`config.mk`:
```
export PLATFORM = asap7
export DESIGN_NAME = pipe_hazard_ctrl
export DESIGN_NICKNAME = d
export VERILOG_FILES = /design/src/rtl/pipe_hazard_ctrl.sv
export SDC_FILE = /design/constraint.sdc
export NUM_CORES = 1
export LEC_CHECK = 0
export BUFFER_PORTS_ARGS = -buffer_cell BUFx4_ASAP7_75t_R
export CORE_AREA = 1 1 7.3 7.5
export CORNER = BC
export CTS_BUF_LIST = BUFx4_ASAP7_75t_R
export DETAILED_ROUTE_END_ITERATION = 8
export DIE_AREA = 0 0 8.3 8.5
export GPL_ROUTABILITY_DRIVEN = 0
export PLACE_DENSITY = 0.85
export SYNTH_ARGS = -nofsm -noshare
export SYNTH_HDL_FRONTEND = slang
export SYNTH_SLANG_ARGS = --single-unit
```
`constraint.sdc`:
```
# times in ps, capacitances in fF
create_clock -name clk -period 210 [get_ports clk]
set_input_delay 10.5 -clock clk [delete_from_list [all_inputs] [get_ports clk]]
set_output_delay 10.5 -clock clk [all_outputs]
set_load 0.5 [all_outputs]
```
`src/rtl/pipe_hazard_ctrl.sv`:
```
`default_nettype none
// ============================================================================
// Module   : pipe_hazard_ctrl
// Purpose  : Central stall/flush sequencer for a 5-stage RISC-V pipeline.
//            Combines load-use hazard detection, taken-branch flushing and a
//            freeze state machine for the multi-cycle data-memory handshake,
//            with a timeout watchdog that latches a sticky fault.
// Ports    : clk, rst_n                  - clock, async active-low reset
//            idex_memRead, idex_rd       - load in EX and its destination
//            ifid_rs1/rs2(_used)         - ID sources and their use flags
//            ex_branch_taken             - EX resolved a taken branch/jump
//            mem_req, mem_ready          - data-memory handshake
//            pc_write .. memwb_write     - pipeline register enables
//            ifid_flush, idex_flush      - bubble insertion controls
//            mem_fault                   - sticky watchdog fault (registered)
//            stall_cycles, flush_count   - performance counters
// Config   : PIPE_HAZARD_PERF_EN - when defined, builds the performance
//            counters; otherwise both counter ports are tied to zero.
// Revision : 1.0 - initial release
// ============================================================================
module pipe_hazard_ctrl #(
  parameter int REG_W   = 5,
  parameter int TIMEOUT = 16,   // legal range 1..255
  parameter int CNT_W   = 32
) (
  input  logic             clk,
  input  logic             rst_n,
  input  logic             idex_memRead,
  input  logic [REG_W-1:0] idex_rd,
  input  logic [REG_W-1:0] ifid_rs1,
  input  logic [REG_W-1:0] ifid_rs2,
  input  logic             ifid_rs1_used,
  input  logic             ifid_rs2_used,
  input  logic             ex_branch_taken,
  input  logic             mem_req,
  input  logic             mem_ready,
  output logic             pc_write,
  output logic             ifid_write,
  output logic             idex_write,
  output logic             exmem_write,
  output logic             memwb_write,
  output logic             ifid_flush,
  output logic             idex_flush,
  output logic             mem_fault,
  output logic [CNT_W-1:0] stall_cycles,
  output logic [CNT_W-1:0] flush_count
);

  typedef enum logic [1:0] {
    ST_RUN   = 2'd0,
    ST_WAIT  = 2'd1,
    ST_FAULT = 2'd2
  } state_e;

  localparam logic [7:0] C_TIMEOUT = 8'(TIMEOUT);

  state_e     state_q;
  logic [7:0] wait_cnt_q;
  logic       mem_fault_q;

  logic       w_lu;
  logic       w_frz;
  logic       w_branch_apply;
  logic       w_lu_apply;

  // Load-use: x0 is hardwired zero and never a real dependency.
  assign w_lu = idex_memRead && (idex_rd != '0) &&
                ((ifid_rs1_used && (ifid_rs1 == idex_rd)) ||
                 (ifid_rs2_used && (ifid_rs2 == idex_rd)));

  always_comb begin
    w_frz = 1'b0;
    unique case (state_q)
      ST_RUN:   w_frz = mem_req && !mem_ready;
      ST_WAIT:  w_frz = !mem_ready;
      ST_FAULT: w_frz = 1'b1;
      default:  w_frz = 1'b1;
    endcase
  end

  // Freeze holds EX/ID, so a suppressed branch or load-use is simply
  // re-evaluated in the release cycle rather than needing to be remembered.
  assign w_branch_apply = !w_frz && ex_branch_taken;
  assign w_lu_apply     = !w_frz && !ex_branch_taken && w_lu;

  // Enables are forced low while reset is asserted so nothing advances.
  always_comb begin
    pc_write    = 1'b0;
    ifid_write  = 1'b0;
    idex_write  = 1'b0;
    exmem_write = 1'b0;
    memwb_write = 1'b0;
    ifid_flush  = 1'b0;
    idex_flush  = 1'b0;
    if (rst_n && !w_frz) begin
      idex_write  = 1'b1;
      exmem_write = 1'b1;
      memwb_write = 1'b1;
      pc_write    = !w_lu_apply;
      ifid_write  = !w_lu_apply;
      ifid_flush  = w_branch_apply;
      idex_flush  = w_branch_apply || w_lu_apply;
    end
  end

  always_ff @(posedge clk or negedge rst_n) begin
    if (!rst_n) begin
      state_q     <= ST_RUN;
      wait_cnt_q  <= 8'd0;
      mem_fault_q <= 1'b0;
    end else begin
      unique case (state_q)
        ST_RUN: begin
          if (mem_req && !mem_ready) begin
            state_q    <= ST_WAIT;
            wait_cnt_q <= 8'd1;
          end
        end
        ST_WAIT: begin
          if (mem_ready) begin
            state_q <= ST_RUN;
          end else if (wait_cnt_q == C_TIMEOUT) begin
            state_q     <= ST_FAULT;
            mem_fault_q <= 1'b1;
          end else begin
            wait_cnt_q <= wait_cnt_q + 8'd1;
          end
        end
        ST_FAULT: begin
          // Absorbing until reset; mem_ready is deliberately ignored.
          state_q     <= ST_FAULT;
          mem_fault_q <= 1'b1;
        end
        default: begin
          state_q     <= ST_RUN;
          wait_cnt_q  <= 8'd0;
          mem_fault_q <= 1'b0;
        end
      endcase
    end
  end

  assign mem_fault = mem_fault_q;

`ifdef PIPE_HAZARD_PERF_EN
  logic [CNT_W-1:0] stall_cycles_q;
  logic [CNT_W-1:0] flush_count_q;

  always_ff @(posedge clk or negedge rst_n) begin
    if (!rst_n) begin
      stall_cycles_q <= '0;
      flush_count_q  <= '0;
    end else begin
      if (w_frz || w_lu_apply) begin
        stall_cycles_q <= stall_cycles_q + CNT_W'(1);
      end
      if (w_branch_apply) begin
        flush_count_q <= flush_count_q + CNT_W'(1);
      end
    end
  end

  assign stall_cycles = stall_cycles_q;
  assign flush_count  = flush_count_q;
`else
  assign stall_cycles = '0;
  assign flush_count  = '0;
`endif

endmodule
`default_nettype wire

```
### Yosys cells after proc, flatten, opt, wreduce, memory -nomap -nowiden

Cells that the tools add are included.
W data, S select, Z words.

| word-level totals | value |
|---|---|
| flip-flop bits (word level) | 11 |
| bits of input ports | 23 |
| output and inout port bits | 72 |
| word-level logic and storage cells | 52 |

| operators by class | value |
|---|---|
| add/subtract/negate cells | 1 |
| equal/unequal tests | 10 |
| mux-type cells | 16 |
| bitwise gates (word level) | 2 |
| reductions and logical operators | 20 |

Operator list:

| cell | count |
|---|---|
| $mux W8 | 3 |
| $pmux W8 S3 | 1 |
| $eq A5 B5 Y1 | 2 |
| $logic_and A1 B1 Y1 | 9 |
| $add A8 B1 Y8 const B | 1 |
| $eq A8 B5 Y1 const B | 1 |
| $ne A2 B2 Y1 const B | 4 |
| $mux W1 | 6 |
| $mux W2 | 3 |
| $pmux W2 S3 | 1 |
| $reduce_bool A5 Y1 | 1 |
| $logic_not A1 Y1 | 4 |
| $reduce_and A4 Y1 | 1 |
| $ne A3 B3 Y1 const B | 1 |
| $pmux W1 S3 | 1 |
| $reduce_and A3 Y1 | 1 |
| $eq A2 B1 Y1 const B | 1 |
| $eq A2 B2 Y1 const B | 1 |
| $logic_not A2 Y1 | 1 |
| $logic_or A1 B1 Y1 | 2 |
| $not A1 Y1 | 2 |
| $pmux W1 S2 | 1 |
| $reduce_and A2 Y1 | 1 |

### Longest topological paths before layout

Gate-level depths: netlist of run 1.

| depth | value |
|---|---|
| depth after elaboration | 8 |
| gate-level depth with buffers | 6 |
| depth with buffers taken out | 5 |

### Worst setup path after synthesis of run 1

OpenSTA, ideal clock, no wires.

| timing | value |
|---|---|
| path type | flip-flop to flip-flop |
| start | reg wait_cnt_q[0] |
| end | reg wait_cnt_q[7] |
| library setup time | 14.6 ps |
| arrival | 184.9 ps |
| setup slack | 10.6 ps |
| stages on the path, launching flop included | 6 |
| path buffers | 0 |
| clock period less this slack | 199.4 ps |
| cell sequence | DFFASRHQNx1 OR3x1 AO221x2 OR5x1 XOR2x2 AND2x4 |

| on the way | value |
|---|---|
| longest elaborated chain between the ends | 4 |

RTL lines:

| element | RTL line | RTL |
|---|---|---|
| start: declaration | 58 | `logic [7:0] wait_cnt_q;` |
| start signal: assignment | 126 | `wait_cnt_q <= wait_cnt_q + 8'd1;` |
| $add A8 B1 Y8 | 126 |  |
| $mux W8 | 122 | `end else if (wait_cnt_q == C_TIMEOUT) begin` |
| $mux W8 | 120 | `if (mem_ready) begin` |
| $pmux W8 S3 | 112 | `unique case (state_q)` |

Parallel ways exist; a longest one is shown, timed or not. The select of a mux whose other input is x is not followed.
A chain may end at the register's enable or synchronous reset.

### Worst setup path in the final report of run 1

| timing | value |
|---|---|
| start | reg wait_cnt_q[2] |
| end | reg wait_cnt_q[7] |

The elaborated chain is that of the path after synthesis.

==> summary.md, run 1 <==
| Metric | Value |
|---|---|
| Detailed placer's ending HPWL | 299 um |
| # clock sinks | 11 |
| GRT Util Overall | under 10% |
| Placed inst area | 19.6 um^2 |
| Measured slew at the worst slew-check pin | 36.3 ps |
| Clk slew on worst S/H paths | 12 ps |
| CP max FO | 5 |
| Starting density of the core | 43.2% |
| Setup crit start kind | flop |
| FP Rows | 23 |
| Critical path class | reg -> reg |
| Area leader, netlist | BUFx2 |
| Sum Neg Setup Slack | 0 ps |
| First-pass GRT wire length | between 500 and 600 um |
| Period utilization | roughly nine tenths |
| Synth unique cells | 30 |
| Tmin final | 191 ps |
| Worst min path class | in -> async |
| Max rail drop VDD | 2430 uV |
| Synth top cells by count | BUFx2 (68), INVx1 (12), DFFASRHQNx1 (11) |
| DRT iter0 DRCs | 1 |
| CP endpoint kind | flop |
| Design area | 20.3 um^2 |
| Share of post-route cells with drive strength above 1 | 35.5% |
| Largest net degree at the start of global routing | 12 |
| H-tree lvl count | 1 |
| Final Slew Violations | 0 |
| Core Region | 38.9 um^2 |
| Gr ovfl total | 0 |
| Vias in the first global route | 1246 |
| R2R Path Start | wait_cnt_q[2] |
| CTS tree | done |
| Die area | 70.6 um^2 |
| First-pass iteration count of the detailed router | 2 |
| Int Pwr | 152 uW |
| Synth top area share | 29.5% |
| Asr flop ratio synth | 100% |
| Post-Syn Area | 16.8 um^2 |
| Sequential cell area fraction in the yosys report | 24.8% |
| Avg Cell Area, Syn | 0.108 um^2 |
| Critical path arrival | 214 ps |
| Routed len/inst | 1.37 um |
| Num CTS Buffers | 3 |
| Max_slew headroom | 88.6% |
| Max Clock Freq | 5230 MHz |
| Final Setup Violations | 0 |
| Die Height | 8.50 um |
| Layout Area Growth over Synthesis | 20.6% |
| Power share of the combinational group | roughly two fifths |
| Fill cells | between 200 and 250 |
| Top Ports | 95 |
| Die extent in x | a little over 8 um |
| Worst R2R Setup Slack | about 19 ps |
| Req. time, crit path | 233 ps |
| ANT nets after route | 0 |
| Final Skew | 1.30 ps |
| RSZ-0062 raised after global routing | no |
| Synth Flop Type | DFFASRHQNx1 |
| Leakage | around 10 nW |
| Overall power | about 220 uW |
| Remaining routing DRC violations | 0 |
| Clock share of power | 32.8% |
| Port-buffer cells | 30 |
| Flop pwr share | roughly 28% |
| CP Launch Point | wait_cnt_q[2] |
| Fin util | between 50% and 60% |
| DRT Wirelength | ~340 um |
| Antenna diodes | 0 |
| Yosys warns | 1 |
| CTS root buffer | BUFx4 |
| Layout net count | 224 |
| Outcome | complete, no violations |
| Switch share | a little under a third |
| Post-DR vias/cell | 4.82 |
| Via Count | ~1200 |
| Sw Pwr | 68.5 uW |
| Max Root-Sink Buffers | 2 |
| Fin. Hold Viols | 0 |
| Cells after synthesis | 156 |
| Synth area leaders | BUFx2 (29%), DFFASRHQNx1 (25%), XNOR2x2 (7.6%) |
| Worst skew pair latency | 36 ps |
| Count leader, synth | BUFx2 |
| Pwr dens | roughly 11000 mW/mm^2 |
| Seq cells post-synth | 11 |
| Max-cap violation count | 0 |
==> metrics by stage <==
stage	worst slack (ps)	std cells	hold slack [ps]
CTS	19.2	246	5.12
floorplan	10.6	229	-6.40
detailed placement	21.1	239	20.0
global route	14.0	246	7.09
finish	18.7	246	4.09
global placement	22.0	239	19.9
==> critical path, stage by stage, from the launching register on <==
cell         delay [ps]
DFFASRHQNx1          45
OR3x1                22
AO221x2              32
OR5x1                38
XOR2x2               27
AND2x4               13
==> final cells by class <==
class / instances / area [um^2] / area share [%]
Multi-Input combinational cell: 62 / 6.98 / 34.5
Tie cell: 75 / 3.28 / 16.2
Timing Repair Buffer: 36 / 3.56 / 17.6
Inverter: 12 / 0.525 / 2.59
Tap cell: 46 / 1.34 / 6.62
Clock buffer: 4 / 0.408 / 2.01
Sequential cell: 11 / 4.17 / 20.6
==> path summary, 6_finish.rpt <==
check | end | cells after the start
worst max-delay path | wait_cnt_q[7] | 5
worst min-delay path | wait_cnt_q[4] | 3
worst max register to register | wait_cnt_q[7] | 5
worst min register to register | wait_cnt_q[6] | 2
max in group asynchronous | state_q[0] | 3
min in group clk | state_q[0] | 3
==> power by group through the flow <==
| stage | registers, mW | clock network (mW) | logic (mW) |
|---|---|---|---|
| after floorplan | 0.0666 | 0 | 0.0731 |
| after global placement | 0.0634 | 0 | 0.0820 |
| after detailed placement | 0.0636 | 0 | 0.0824 |
| after CTS | 0.0618 | 0.0729 | 0.0852 |
| after global routing | 0.0621 | 0.0755 | 0.0911 |
| final | 0.0618 | 0.0722 | 0.0862 |
==> timing repair <==
item | in CTS | in global routing
hold buffers | 2 | 0
endpoints found under the hold margin | 11 | 0
setup endpoints to repair | 2 | 0
resized for setup | 0 | 0
setup buffers | 1 | 0
==> registers in the layout, summed over array words and instances (netlist names) <==
register	count
mem_fault	1
state_q	2
wait_cnt_q	8
==> cells by family (layout without fill, tap and decap cells) <==
kind of cell | after synthesis | count (layout) | share of synthesized area, %
other | 2 | 75 | 0.520
buffers and inverters | 81 | 52 | 33.1
AO/OA/AOI/OAI | 20 | 20 | 13.9
XOR/XNOR | 10 | 10 | 9.54
AND/OR/NAND/NOR | 32 | 32 | 18.1
flip-flops | 11 | 11 | 24.8
==> cell usage in the layout, fill, tap and decap left out, types with 3 or more instances in the layout <==
cell type | Yosys | routed
TIELOx1 | 1 | 64
BUFx4 | 0 | 34
INVx1 | 12 | 12
DFFASRHQNx1 | 11 | 11
TIEHIx1 | 1 | 11
XNOR2x2 | 8 | 8
AND3x1 | 6 | 6
AND2x2 | 6 | 6
OA21x2 | 6 | 6
AO21x1 | 5 | 5
BUFx3 | 1 | 4
OAI21x1 | 3 | 3
NAND2x1 | 3 | 3
OR3x1 | 3 | 3
NOR2x1 | 3 | 3
==> layer usage <==
layer | vias to the layer above | GRT usage, % | routed length [um]
M7 | - | 0 | 0
M6 | 0 | 0 | 0
M5 | 0 | 4.87 | 48
M4 | 47 | 5.54 | 69
M3 | 128 | 10.2 | 125
M2 | 557 | 8.77 | 92
M1 | 453 | - | -
No activity file was read; power rests on OpenSTA's default activity.
==> inputs of run 2 (changes only) <==
- CORE_AREA: 1 1 7.3 7.5 -> 1 1 9.4 9.6
- DIE_AREA: 0 0 8.3 8.5 -> 0 0 10.4 10.6
- PLACE_DENSITY: 0.85 -> 0.55
==> summary.md, run 2 (synthesis gave the netlist of run 1 again) <==
| Metric | Value |
|---|---|
| Die area | 110 um^2 (+56%) |
| Max reg flops | 8 (unchanged) |
| GRT Util Overall | 3.58% (-2.2 points) |
| # clock sinks | 11 (unchanged) |
| Placed inst area | 20.1 um^2 (+2.4%) |
| Max_slew headroom | 88.7% (about the same) |
| M2 Wirelength | 109 um (+18%) |
| Design area | 20.7 um^2 (+2.3%) |
| Tmin final | 192 ps (+0.458 ps) |
| Reg2reg path depth | 5 (unchanged) |
| Overall power | 219 uW (-0.38%) |
| First-pass iteration count of the detailed router | 2 (unchanged) |
| First-pass GRT wire length | 522 um (+2.4%) |
| H-tree lvl count | 1 (unchanged) |
| CP Cell Sequence | OR3x1, AO221x2, OR5x1, XOR2x2, AND2x4 |
| Gr ovfl total | 0 (unchanged) |
| CP endpoint kind | flop |
| Layout net count | 224 (unchanged) |
| Period utilization | 91.3% (+0.22 points) |
| Port-buffer cells | 30 (unchanged) |
| CP max FO | 5 (unchanged) |
| Sum Neg Setup Slack | 0 ps (unchanged) |
| Num CTS Buffers | 3 (unchanged) |
| Detailed placer's ending HPWL | 295 um (-1.3%) |
| Pwr dens | 10600 mW/mm^2 (-2.6%) |
| Worst R2R Setup Slack | 18 ps (about the same) |
| Critical path's largest stage delay | 45 ps (about the same) |
| Worst skew pair latency | 36 ps (about the same) |
| Measured slew at the worst slew-check pin | 36.1 ps (-0.267 ps) |
| Final Setup Violations | 0 (unchanged) |
| R2R Path End | wait_cnt_q[7] |
| Via Count | 1174 (-0.93%) |
| Die extent in x | 10.4 um (+25%) |
| M4 Wirelength | 70 um (+1.4%) |
| Max Clock Freq | 5210 MHz (-0.24%) |
| Commonest cells after routing, fill and taps aside | TIELOx1 (64), BUFx4 (34), INVx1 (12) |
| Fin. Hold Viols | 0 (unchanged) |
| Fill cells | 347 (+59%) |
| CTS tree | done |
| Max rail drop VDD | 2980 uV (+23%) |
| CTS root buffer | BUFx4 |
| Antenna diodes | 0 (unchanged) |
| Inst Count DP | 255 (+6.7%) |
| Vias in the first global route | 1230 (-1.3%) |
| Final Skew | 1.19 ps (-0.118 ps) |
| Post-DR vias/cell | 4.48 (-7.0%) |
| Largest net degree at the start of global routing | 12 (unchanged) |
| Share of post-route cells with drive strength above 1 | 35.5% (unchanged) |
| Layout Area Growth over Synthesis | 23.3% |
| Worst min path class | in -> async |
| Clk slew on worst S/H paths | 12 ps (about the same) |
| CP max-delay cell | DFFASRHQNx1 |
| Resized cells post-CTS | 0 (unchanged) |
| Most common cell after layout, fill and taps aside | TIELOx1 |
| Max-cap violation count | 0 (unchanged) |
| Routed len/inst | 1.27 um (-6.9%) |
| Remaining routing DRC violations | 0 (unchanged) |
| DRT Wirelength | 333 um (-0.89%) |
| FP Rows | 31 (+35%) |
| ANT nets after route | 0 (unchanged) |
| Critical path arrival | 215 ps (about the same) |
| Setup crit start kind | flop |
| Final Slew Violations | 0 (unchanged) |
| RSZ-0062 raised after global routing | no |
| Final std cells w/o fill | 262 (+6.5%) |
| Max Root-Sink Buffers | 2 (unchanged) |
| Core Region | 70.1 um^2 (+80%) |
| DRT iter0 DRCs | 16 (+15) |
| Outcome | complete, no violations |
| R2R Path Start | wait_cnt_q[2] |
| Final Hold Slack | 3.77 ps (-0.318 ps) |
| Starting density of the core | 24.0% (-19 points) |
| Req. time, crit path | 233 ps (about the same) |
| DR WL M3 | 124 um (-0.80%) |
| Largest register by flop count | wait_cnt_q |
| Critical path class | reg -> reg |
| Top Ports | 95 (unchanged) |
| Die Height | 10.6 um (+25%) |
| Leakage | 10.0 nW (unchanged) |
==> run 2: cell counts in the layout (fill, tap and decap cells not counted) <==
No cell type changed its count.
==> run 2: layer usage <==
layer	track usage, %	up-vias	share of wire, %
M6	0	0	0
M2	6.72	552	33
M3	5.63	128	37
M4	4.25	41	21
M7	0	-	0
M1	-	453	-
M5	1.35	0	8.7
==> run 2: metrics by stage <==
stage | utilization, % | setup slack, ps
after floorplan | - | 10.6
after global placement | 28.7 | 21.5
after CTS | 29.6 | 17.5
after detailed placement | 28.7 | 19.5
final | 29.6 | 18.2
after global routing | 29.6 | 13.7
==> run 2: how the worst max path moves through the flow <==
| stage | startpoint | endpoint | slack (ps) |
|---|---|---|---|
| 2_1_floorplan | wait_cnt_q[0] | wait_cnt_q[7] | 11 |
| 3_3_place_gp | wait_cnt_q[2] | wait_cnt_q[7] | 21 |
| 6_report | wait_cnt_q[2] | wait_cnt_q[7] | 18 |
| 3_5_place_dp | wait_cnt_q[2] | wait_cnt_q[7] | 19 |
| 4_1_cts | wait_cnt_q[2] | wait_cnt_q[7] | 17 |
| 5_1_grt | state_q[0] | pc_write | 14 |
==> run 2: timing repair <==
action / 4_1_cts / 5_1_grt
setup endpoints to repair: 2 / 0
hold buffers: 2 / 0
setup buffers: 1 / 0
hold endpoints to repair: 11 / 0
==> run 2: worst max-delay path, delay by kind of cell (launching register included) <==
family | cells | cell delay (ps)
xor+xnor | 1 | 27
compound gates | 1 | 32
flops | 1 | 45
simple gates | 3 | 74
==> run 2: cell type report <==
cell class	instances	area [um^2]	share of cell area, %
multi-input combinational	62	6.98	33.7
sequential	11	4.17	20.1
timing repair buffer	36	3.56	17.2
tie	75	3.28	15.8
tap	62	1.81	8.72
inverter	12	0.525	2.53
clock buffer	4	0.408	1.97
==> run 2: power breakdown <==
part | switching (mW) | internal [mW] | leakage, nW | total, mW
registers | 0.00396 | 0.0576 | 1.14 | 0.0616
logic | 0.0372 | 0.0489 | 8.57 | 0.0861
clock network | 0.0265 | 0.0452 | 0.304 | 0.0717
total | 0.0677 | 0.152 | 10.0 | 0.219
==> inputs of run 3 (changes only) <==
- ABC_AREA: unset -> 1
- CORE_AREA: 1 1 9.4 9.6 -> 1 1 10.2 10.4
- DIE_AREA: 0 0 10.4 10.6 -> 0 0 11.2 11.4
- PLACE_DENSITY: 0.55 -> 0.53
==> summary.md, run 3 <==
| Metric | Value |
|---|---|
| Outcome | complete, no violations |
| Sum Neg Setup Slack | 0 ps (unchanged) |
| Main combinational cell family by area after synthesis | buffers and inverters |
| Post-synthesis xor/xnor area fraction | 6.27% (-3.3 points) |
| Fin util | 29.7% (+0.15 points) |
| Final std cells w/o fill | 314 (+20%) |
| Area leader, netlist | BUFx2 |
| Final Setup Violations | 0 (unchanged) |
| Seq cells post-synth | 11 (unchanged) |
| R2R Path Start | state_q[0] |
| Share of post-route cells with drive strength above 1 | 27.2% (-8.3 points) |
| Avg Cell Area, Syn | 0.104 um^2 (-3.6%) |
| Final Skew | 1.20 ps (+0.0158 ps) |
| Max Root-Sink Buffers | 2 (unchanged) |
| Largest register by flop count | wait_cnt_q |
| Die Height | 11.4 um (+7.5%) |
| Req. time, crit path | 200 ps (-33 ps) |
| ANT nets after route | 0 (unchanged) |
| CP endpoint kind | output pin |
| Synth top cells by count | BUFx2 (67), INVx1 (19), NAND2x1 (17) |
| Max Clock Freq | 4920 MHz (-5.6%) |
| Adder-cell share of the synthesized area | 0% (unchanged) |
| Reg2reg path depth | 10 (+5) |
| Yosys warns | 1 (unchanged) |
| Register Area | 4.17 um^2 (unchanged) |
| Routed len/inst | 1.25 um (-1.3%) |
| Pwr dens | 9800 mW/mm^2 (-7.4%) |
| Worst skew pair latency | 36 ps (about the same) |
| Most common cell after layout, fill and taps aside | TIELOx1 |
| Design area | 24.9 um^2 (+20%) |
| Synth top area share | 23.9% (-5.6 points) |
| Clk slew on worst S/H paths | 12 ps (about the same) |
| DRT iter0 DRCs | 37 (+21) |
| CTS root buffer | BUFx4 |
| Sw Pwr | 91.2 uW (+35%) |
| Placed inst area | 24.0 um^2 (+20%) |
| DRT Wirelength | 394 um (+18%) |
| Die area | 128 um^2 (+16%) |
| # clock sinks | 11 (unchanged) |
| Sequential cell area fraction in the yosys report | 20.4% (-4.4 points) |
| Critical path class | reg -> out |
| Tmin final | 203 ps (+11.3 ps) |
| Simple-gate share of the synthesized area | 28.9% (+11 points) |
| Final Slew Violations | 0 (unchanged) |
| Top Ports | 95 (unchanged) |
| Asr flop ratio synth | 100% (unchanged) |
| Largest net degree at the start of global routing | 12 (unchanged) |
| Clock share of power | 29.9% (-2.8 points) |
| Max reg flops | 8 (unchanged) |
| Max rail drop VDD | 2090 uV (-30%) |
| FP Rows | 34 (+9.7%) |
| H-tree lvl count | 1 (unchanged) |
| Worst min path class | in -> async |
| Leakage | 12.6 nW (+26%) |
| Post-Syn Area | 20.5 um^2 (+22%) |
| Multi-input logic area | 10.1 um^2 (+44%) |
| Max_slew headroom | 86.0% (-2.8 points) |
| Measured slew at the worst slew-check pin | 44.9 ps (+8.83 ps) |
| Post-DR vias/cell | 4.62 (+3.2%) |
| Flop pwr share | 25.9% (-2.2 points) |
| CP max FO | 4 (-1) |
| Worst R2R Setup Slack | 28 ps (+10 ps) |
| Die extent in x | 11.2 um (+7.7%) |
| CTS tree | done |
| Num CTS Buffers | 3 (unchanged) |
| Max-cap violation count | 0 (unchanged) |
| First-pass GRT wire length | 640 um (+23%) |
| Count leader, synth | BUFx2 |
| Core Region | 83.8 um^2 (+20%) |
| Critical path arrival | 193 ps (-22 ps) |
| Synth unique cells | 24 (-20%) |
| Via Count | 1452 (+24%) |
| Starting density of the core | 24.4% (+0.42 points) |
| Layout Area Growth over Synthesis | 21.8% |
| Gr ovfl total | 0 (unchanged) |
| Port-buffer cells | 30 (unchanged) |
| Antenna diodes | 0 (unchanged) |
| Synth area leaders | BUFx2 (24%), DFFASRHQNx1 (20%), OAI21x1 (7.4%) |
| Switch share | 37.4% (+6.5 points) |
| RSZ-0062 raised after global routing | no |
| Period utilization | 96.7% (+5.4 points) |
| Inst Count DP | 304 (+19%) |
| Layout net count | 270 (+21%) |
| Vias in the first global route | 1493 (+21%) |
| Power share of the combinational group | 44.2% (+5.0 points) |
| GRT Util Overall | 3.84% (+0.26 points) |
| R2R Path End | wait_cnt_q[2] |
| Int Pwr | 153 uW (+0.85%) |
| Remaining routing DRC violations | 0 (unchanged) |
| Detailed placer's ending HPWL | 346 um (+17%) |
| Setup crit start kind | flop |
| Commonest cells after routing, fill and taps aside | TIELOx1 (64), BUFx4 (34), INVx1 (19) |
| Compound-cell area share of the yosys netlist | 14.1% (+0.24 points) |
| Resized cells post-CTS | 0 (unchanged) |
| First-pass iteration count of the detailed router | 3 (+1) |
| Cells after synthesis | 197 (+26%) |
| Fin. Hold Viols | 0 (unchanged) |
| Fill cells | 424 (+22%) |
| Synth Flop Type | DFFASRHQNx1 |
-- run 3: how the worst max path moves through the flow --
stage                     startpoint            end  slack [ps]  cells past startpoint
after floorplan           state_q[1]  wait_cnt_q[3]          16                      7
after global placement    state_q[1]     ifid_write          38                      7
after detailed placement  state_q[0]  wait_cnt_q[0]          37                      9
after CTS                 state_q[0]       pc_write           3                      9
after global routing      state_q[0]       pc_write        0.08                      9
final                     state_q[0]       pc_write           7                      9
-- run 3: through the flow --
step	setup slack (ps)	total power, mW	hold slack [ps]
after CTS	3.08	0.243	4.37
after detailed placement	37.3	0.167	20.2
after floorplan	16.0	0.159	-6.40
after global routing	0.0759	0.255	4.87
after global placement	38.0	0.167	20.3
final	6.90	0.244	5.51
-- run 3: layer usage --
metal	vias up	share of wire, %	global-route usage, %	routed length, um
M1	570	-	-	-
M2	706	31	6.96	121
M3	124	46	7.24	181
M4	52	15	2.60	61
M5	0	7.6	2.17	30
M6	0	0	0	0
M7	-	0	0	0
-- run 3: worst max-delay path: stages, from the launching register on --
cell and delay [ps]:
DFFASRHQNx1 48, INVx3 11, NAND2x2 10, NAND2x2 12, NOR2x2 12, NAND2x1 10, NOR2x1 10, OAI21x1 8
AND2x2 17, BUFx4 17
-- run 3: repair_timing --
action | in CTS | in global routing
gates cloned | 0 | 0
hold buffers | 2 | 0
endpoints found under the setup margin | 2 | 2
pin swaps | 1 | 2
endpoints found under the hold margin | 11 | 0
setup buffers | 2 | 2
-- run 3: area by class of cell --
cell class	count	area share, %
Sequential cell	11	16.7
Tap cell	68	7.96
Inverter	23	4.39
Clock buffer	4	1.64
Multi-Input combinational cell	93	40.4
Tie cell	75	13.2
Timing Repair Buffer	40	15.7
-- run 3: power by group through the flow --
stage | clock network [mW] | registers, mW | logic (mW)
4_1_cts | 0.0750 | 0.0632 | 0.105
6_report | 0.0730 | 0.0632 | 0.108
3_3_place_gp | 0 | 0.0642 | 0.103
5_1_grt | 0.0773 | 0.0636 | 0.114
3_5_place_dp | 0 | 0.0644 | 0.103
2_1_floorplan | 0 | 0.0642 | 0.0952
-- run 3: cell families after synthesis --
group,after synthesis
and+or+nand+nor,59
other,2
xor gates and xnor gates,8
buffers and inverters,91
DFF,11
AOI/OAI and AO/OA,26
